==> src/rtl/serial_adder_seq.sv <==
// serial_adder_seq: multi-cycle WIDTH-bit adder, DIGIT bits per clock, LSB first.
// The carry between digits lives in a flip-flop. A start/done handshake hands
// operands in and results out. The block also reports unsigned carry-out and
// two's-complement overflow.

// One digit slice: DIGIT-bit ripple add with carry in and carry out.
module serial_adder_digit #(
  parameter int DIGIT = 1
) (
  input  logic [DIGIT-1:0] a,
  input  logic [DIGIT-1:0] b,
  input  logic             ci,
  output logic [DIGIT-1:0] s,
  output logic             co
);
  logic [DIGIT:0] sum;

  assign sum = {1'b0, a} + {1'b0, b} + {{DIGIT{1'b0}}, ci};
  assign s   = sum[DIGIT-1:0];
  assign co  = sum[DIGIT];
endmodule

module serial_adder_seq #(
  parameter int WIDTH = 32,
  parameter int DIGIT = 1
) (
  input  logic             clk,
  input  logic             reset,
  input  logic             start,
  input  logic [WIDTH-1:0] a,
  input  logic [WIDTH-1:0] b,
  input  logic             cin,
  output logic             busy,
  output logic             done,
  output logic [WIDTH-1:0] z,
  output logic             cout,
  output logic             ovf
);
  localparam int N  = WIDTH / DIGIT;
  localparam int CW = (N > 1) ? $clog2(N) : 1;

  typedef enum logic [1:0] {IDLE, RUN, DONE} state_t;

  state_t           state;
  logic [WIDTH-1:0] a_sr, b_sr, res;
  logic             carry;
  logic [CW-1:0]    cnt;

  logic [DIGIT-1:0] dsum;
  logic             dco;
  logic [WIDTH-1:0] res_nxt;
  logic             msb_ci;
  logic             last;

  serial_adder_digit #(.DIGIT(DIGIT)) u_digit (
    .a  (a_sr[DIGIT-1:0]),
    .b  (b_sr[DIGIT-1:0]),
    .ci (carry),
    .s  (dsum),
    .co (dco)
  );

  // The new digit enters the result from the top. After N steps the first
  // digit has reached bit 0. This form also covers DIGIT == WIDTH.
  assign res_nxt = (res >> DIGIT) | (WIDTH'(dsum) << (WIDTH - DIGIT));

  // On the final digit the top bits are the word MSB. The carry into the MSB
  // is recovered from a ^ b ^ sum at that bit.
  assign msb_ci = a_sr[DIGIT-1] ^ b_sr[DIGIT-1] ^ dsum[DIGIT-1];
  assign last   = (cnt == CW'(N - 1));

  // Control FSM and datapath. All outputs are registered.
  always_ff @(posedge clk) begin
    if (reset) begin
      state <= IDLE;
      busy  <= 1'b0;
      done  <= 1'b0;
      z     <= '0;
      cout  <= 1'b0;
      ovf   <= 1'b0;
      a_sr  <= '0;
      b_sr  <= '0;
      res   <= '0;
      carry <= 1'b0;
      cnt   <= '0;
    end else begin
      case (state)
        IDLE, DONE: begin
          done <= 1'b0;
          if (start) begin
            a_sr  <= a;
            b_sr  <= b;
            carry <= cin;
            cnt   <= '0;
            busy  <= 1'b1;
            state <= RUN;
          end else begin
            state <= IDLE;
          end
        end
        RUN: begin
          a_sr  <= a_sr >> DIGIT;
          b_sr  <= b_sr >> DIGIT;
          res   <= res_nxt;
          carry <= dco;
          cnt   <= cnt + 1'b1;
          if (last) begin
            z     <= res_nxt;
            cout  <= dco;
            ovf   <= msb_ci ^ dco;
            busy  <= 1'b0;
            done  <= 1'b1;
            state <= DONE;
          end
        end
        default: begin
          busy  <= 1'b0;
          done  <= 1'b0;
          state <= IDLE;
        end
      endcase
    end
  end
endmodule
==> config.mk <==
export PLATFORM = ihp-sg13g2
export DESIGN_NAME = serial_adder_seq
export DESIGN_NICKNAME = d
export VERILOG_FILES = /design/src/rtl/serial_adder_seq.sv
export SDC_FILE = /design/constraint.sdc
export NUM_CORES = 1
export LEC_CHECK = 0
export ABC_AREA = 1
export ABC_CLOCK_PERIOD_IN_PS = 1400
export BUFFER_PORTS_ARGS = -buffer_cell sg13g2_buf_1
export CAP_MARGIN = 5
export CORE_MARGIN = 17
export CORE_UTILIZATION = 29
export DETAILED_ROUTE_END_ITERATION = 8
export GPL_TIMING_DRIVEN = 1
export SKIP_CTS_REPAIR_TIMING = 1
export SYNTH_ARGS = -nofsm -noshare
export SYNTH_HDL_FRONTEND = slang
export SYNTH_SLANG_ARGS = --single-unit
==> constraint.sdc <==
create_clock -name clk -period 1.4 [get_ports clk]
set_clock_uncertainty 0.05 [all_clocks]
set_input_delay 0.14 -clock clk [delete_from_list [all_inputs] [get_ports clk]]
set_output_delay 0.14 -clock clk [all_outputs]
set_load 0.005 [all_outputs]
# Word-level counts from Yosys, hierarchy flattened
# Index checks and enable logic that the tools add are counted.
# W data, S select, Z words.
# word_totals
reg_bits,140
word_cells,45
output_inout_bits,36
inputBits,68
# classes
eq_ne,5
n_mux,14
reduce_logical,7
n_bitwise,5
add_sub_neg,3
# op_table
cell,count
$pmux W32 S2,2
$mux W32,2
$or A31 B32 Y32,1
$pmux W5 S2,1
$reduce_and A2 Y1,3
$add A5 B1 Y5 const B,1
$eq A5 B5 Y1 const B,1
$mux W5,1
$mux W1,4
$ne A2 B2 Y1 const B,2
$pmux W1 S2,2
$pmux W2 S2,1
$reduce_or A2 Y1,2
$xor A1 B1 Y1,3
$add A1 B1 Y2,1
$add A2 B1 Y2,1
$eq A2 B1 Y1 const B,1
$eq A2 B2 Y1 const B,1
$logic_not A2 Y1,1
$mux W2,1
$reduce_bool A2 Y1,1
$not A1 Y1,1

# Depth between registers and ports, before layout
# logic_depth
word_depth,4
mapped_depth,8
mapped_depth_nobuf,7

# Modules after synthesis
# A second synthesis with hierarchy kept.
# unflattened
cells_unflattened,735
area_unflattened_um2,12423.1
# by_module_without_submodules
mod,seq_area_each_um2,cells_each,area_per_inst_um2,n_inst
serial_adder_seq,6809.4,724,12334.2,1
serial_adder_digit,0.0,11,88.9,1

# Worst setup path before layout
# OpenSTA, ideal clock, no wires.
# synth_path
path_kind,reg-to-reg
startpoint,reg cnt[0]
endpoint,reg z[19]
synth_period_minus_slack_ns,1.033
path_slack_ns,0.367
arrival_time_ns,0.861
stages_incl_launch_ff,8
required_ns,1.229
setup_time_ns,0.121
n_path_buf,1
path_cell_list,dfrbpq_1 -> nand2_2 -> nor3_2 -> nand3_1 -> inv_2 -> buf_8 -> nor2_1 -> nor2_1
# synth_between
elab_chain_cells,2
# synth_lines
element,line_no,text
start: declaration,47,logic [CW-1:0] cnt;
start signal: assignment,106,cnt <= cnt + 1'b1;
$eq A5 B5 Y1,70,assign last = (cnt == CW'(N - 1));
$reduce_and A2 Y1 (no line),-,
end signal: assignment,108,z <= res_nxt;
end: declaration,35,"output logic [WIDTH-1:0] z,"
# Every way passes these cells.
# A chain may end at the register's enable or synchronous reset.

# Worst setup path in the final report
# layout_path
startpoint,reg cnt[0]
endpoint,reg z[23]
# The elaborated chain is that of the path after synthesis.

==> load_flow_metrics.sql <==
INSERT INTO impl_metrics (metric_group, metric, value, unit) VALUES
('route', 'detailroute.via_count', '5871', ''),
('clocking', 'cts-buffers-inserted', '49', ''),
('clocking', 'cts_root_buf', 'buf_8', ''),
('worst_setup_path', 'cp.required', '1590', 'ps'),
('finish', 'nets', '1201', ''),
('outcome', 'failed_checks', 'negative hold slack, max-fanout violations', ''),
('finish', 'layout_common_cells', 'buf_1, tiehi, dfrbpq_1, nor2_1, nor3_1', ''),
('grt', 'antenna_found_initial', '0', ''),
('synthesis', 'synth_seq_cells', '139', ''),
('worst_setup_path', 'startpoint', 'cnt[0]', ''),
('worst_setup_path', 'r2r_end', 'z[23]', ''),
('route', 'routed_length_per_placed_instance', '21.43', 'um'),
('timing', 'timing.final.setup_violations', '0', ''),
('worst_setup_path', 'worstSetupStartpointType', 'flop', ''),
('route', 'initialDrtViolationCount', '288', ''),
('timing', 'min_period_over_period', '0.8990', ''),
('finish', 'layout-drive-gt1-share', '0.07443', ''),
('route', 'metal4_wirelength', '541', 'um'),
('power', 'leakage_component_of_the_power', '1529', 'nW'),
('synthesis', 'netlist_area', '0.01174', 'mm^2'),
('route', 'postRouteWirelength', '24470', 'um'),
('min_path', 'worst_min_path_class', 'in2reg', ''),
('finish', 'finish.instance_area', '0.01648', 'mm^2'),
('worst_setup_path', 'reg2reg_from', 'cnt[0]', ''),
('clocking', 'clk-insertion-delay-late', '370', 'ps'),
('worst_setup_path', 'timing.critical_path.to', 'z[23]', ''),
('floorplanning', 'core_region_area', '0.03944', 'mm^2'),
('route', 'detail_route.wirelength.metal2', '13040', 'um'),
('finish', 'antenna-diode-count', '0', ''),
('floorplanning', 'top_level_ports', '104', ''),
('placement', 'port_buffer_cells', '103', ''),
('timing', 'rsz_0062_raised_after_global_routing', 'no', ''),
('timing', 'timing_hold_violations_final', '1', ''),
('floorplanning', 'die_w', '235.2', 'um'),
('worst_setup_path', 'critPathArrivalTime', '1450', 'ps'),
('route', 'antenna_left', '0', ''),
('flow_run', 'timing.max_cap.violations', '0', ''),
('grt', 'grt_pass1_vias', '5949', ''),
('power', 'p_total', '11.49', 'mW'),
('power', 'vdd_ir_drop_max', '18.57', 'mV'),
('route', 'metal3_routed_wl', '10890', 'um'),
('worst_setup_path', 'reg2regPathDepth', '8', ''),
('grt', 'grt_pass1_wl', '36450', 'um'),
('power', 'p_per_area', '697.1', 'mW/mm^2'),
('grt', 'grt_max_degree', '17', ''),
('synthesis', 'post_synth_inst_count', '734', ''),
('finish', 'area.growth.synth_to_final', '40.40', '%'),
('grt', 'grt.overflow.total', '0', ''),
('floorplanning', 'initial_core_util', '0.2977', ''),
('outcome', 'status', 'finished with violations', ''),
('synthesis', 'area_fraction_of_the_dominant_cell_type_after_synthesis', '0.5800', ''),
('floorplanning', 'design.die.area', '0.05532', 'mm^2'),
('worst_setup_path', 'setup_crit_end_kind', 'flop', ''),
('placement', 'globalplace.congestion', '0.5245', ''),
('clocking', 'h-tree-depth', '5', ''),
('route', 'avgViaCountPerCell', '5.141', ''),
('timing', 'drv_slew', '0', ''),
('placement', 'place.detailed.hpwl', '17570', 'um'),
('clocking', 'worst_setup_hold_path_clk_slew', '30', 'ps'),
('floorplanning', 'rows', '52', ''),
('synthesis', 'number_of_warnings_reported_in_the_yosys_synthesis_log', '1', ''),
('timing', 'max_slew.worst_pin.slew', '225.1', 'ps'),
('route', 'drc_errors', '0', ''),
('synthesis', 'ys_seq_area_frac', '0.5800', ''),
('clocking', 'tritoncts', 'done', ''),
('timing', 'timing.fmax', '794.5', 'MHz'),
('worst_setup_path', 'critPathMaxFanout', '8', ''),
('timing', 'post_route_worst_hold_slack', '-7.894', 'ps'),
('worst_setup_path', 'critical_path_class', 'reg2reg', ''),
('synthesis', 'synth.area.top_cells', 'dfrbpq_1, nor3_1, nor2_1, o21ai_1, nand2_1', ''),
('floorplanning', 'tapCellCount', '0', ''),
('synthesis', 'netlist.top_cell.by_area', 'dfrbpq_1', ''),
('clocking', 'cts_max_path_buffers', '3', ''),
('placement', 'placed_area', '0.01386', 'mm^2'),
('floorplanning', 'die-height', '235.2', 'um'),
('worst_setup_path', 'reg2reg_slack', '140', 'ps'),
('timing', 'drv_fanout', '1', ''),
('timing', 'tightest_slew_margin_relative_to_the_limit', '0.9102', ''),
('clocking', 'clkSinkCount', '139', ''),
('route', 'detail_route.first_pass.iterations', '4', ''),
('timing', 'layout_min_cycle_time', '1259', 'ps'),
('grt', 'global_route.usage.total', '0.05645', ''),
('synthesis', 'ys_types', '21', ''),
('finish', 'final_common_cell', 'buf_1', ''),
('synthesis', 'syn-mean-instance-area', '16.00', 'um^2');
[per-stage QoR]
| step | TNS (ps) | setup WS (ps) | utilization | std cells |
|---|---|---|---|---|
| floorplan | 0 | 367.2 | - | 872 |
| global route | 0 | 11.10 | 0.4180 | 1142 |
| global placement | 0 | 53.55 | 0.3515 | 1014 |
| finish | 0 | 141.4 | 0.4180 | 1142 |
| detailed placement | 0 | 16.74 | 0.3515 | 1014 |
| CTS | -2.593 | -2.593 | 0.3912 | 1074 |
[synth_stat cells, drive strengths merged]
| cell | n |
|---|---|
| tiehi | 1 |
| nor2b | 4 |
| dfrbpq | 139 |
| nand4 | 18 |
| a21oi | 39 |
| buf | 62 |
| o21ai | 99 |
| a22oi | 3 |
| a21o | 2 |
| nor2 | 128 |
| nand3 | 6 |
| nor3 | 125 |
| inv | 39 |
| a221oi | 1 |
| nand2 | 63 |
| nand2b | 5 |
[worst max-delay path, stage by stage (launching register included)]
cell and delay (ps):
dfrbpq_2 200, nand2_2 80, nor3_2 170, nand3_1 170, inv_2 130, buf_8 110, buf_2 110, nor2_1 50
nor2_1 60
[kinds of logic (layout without fill, tap and decap cells)]
logic type             count (synthesis)  in the layout  synth area share
AOI/OAI and AO/OA                    144            144            0.1128
buffers and inverters                101            371           0.06243
DFF                                  139            139            0.5800
other                                  1            139         0.0006181
and+or+nand+nor                      349            349            0.2442
[how the worst min path moves through the flow]
stage | start | endpoint | slack (ps) | cells past startpoint
after global placement | res[1] | res[1] | 230 | 2
after CTS | a[31] | a_sr[31] | -90 | 3
after floorplan | a[31] | a_sr[31] | 220 | 2
final | a[0] | a_sr[0] | -8 | 3
after detailed placement | res[27] | res[27] | 240 | 2
after global routing | b[1] | b_sr[1] | 0.4 | 3
[registers in the layout (all words and copies together), names as in the netlist]
signal / flops
a_sr: 32
b_sr: 32
z: 32
res: 31
cnt: 5
state: 2
busy: 1
carry: 1
cout: 1
done: 1
ovf: 1
[power by group]
group | total (mW) | switching, mW | internal, mW
clock network | 4.86 | 1.45 | 3.41
logic | 0.820 | 0.461 | 0.359
registers | 5.81 | 0.0891 | 5.72
[per-layer routing]
layer / track usage / share of wire / vias up
Metal5: 0 / 0 / -
Metal4: 0 / 0.022 / 0
Metal3: 0.09478 / 0.45 / 111
Metal2: 0.1348 / 0.53 / 2501
Metal1: - / - / 3259
[cell type report]
type                            instances  area, um^2
Timing Repair Buffer                  272        2689
Tie cell                              139        1009
Sequential cell                       139        6811
Clock buffer                           49        1504
Clock inverter                         11       59.88
Fill cell                            2432       22950
Inverter                               39       215.9
Multi-Input combinational cell        493        4195
Note: power is estimated with default switching activity, not from simulation.
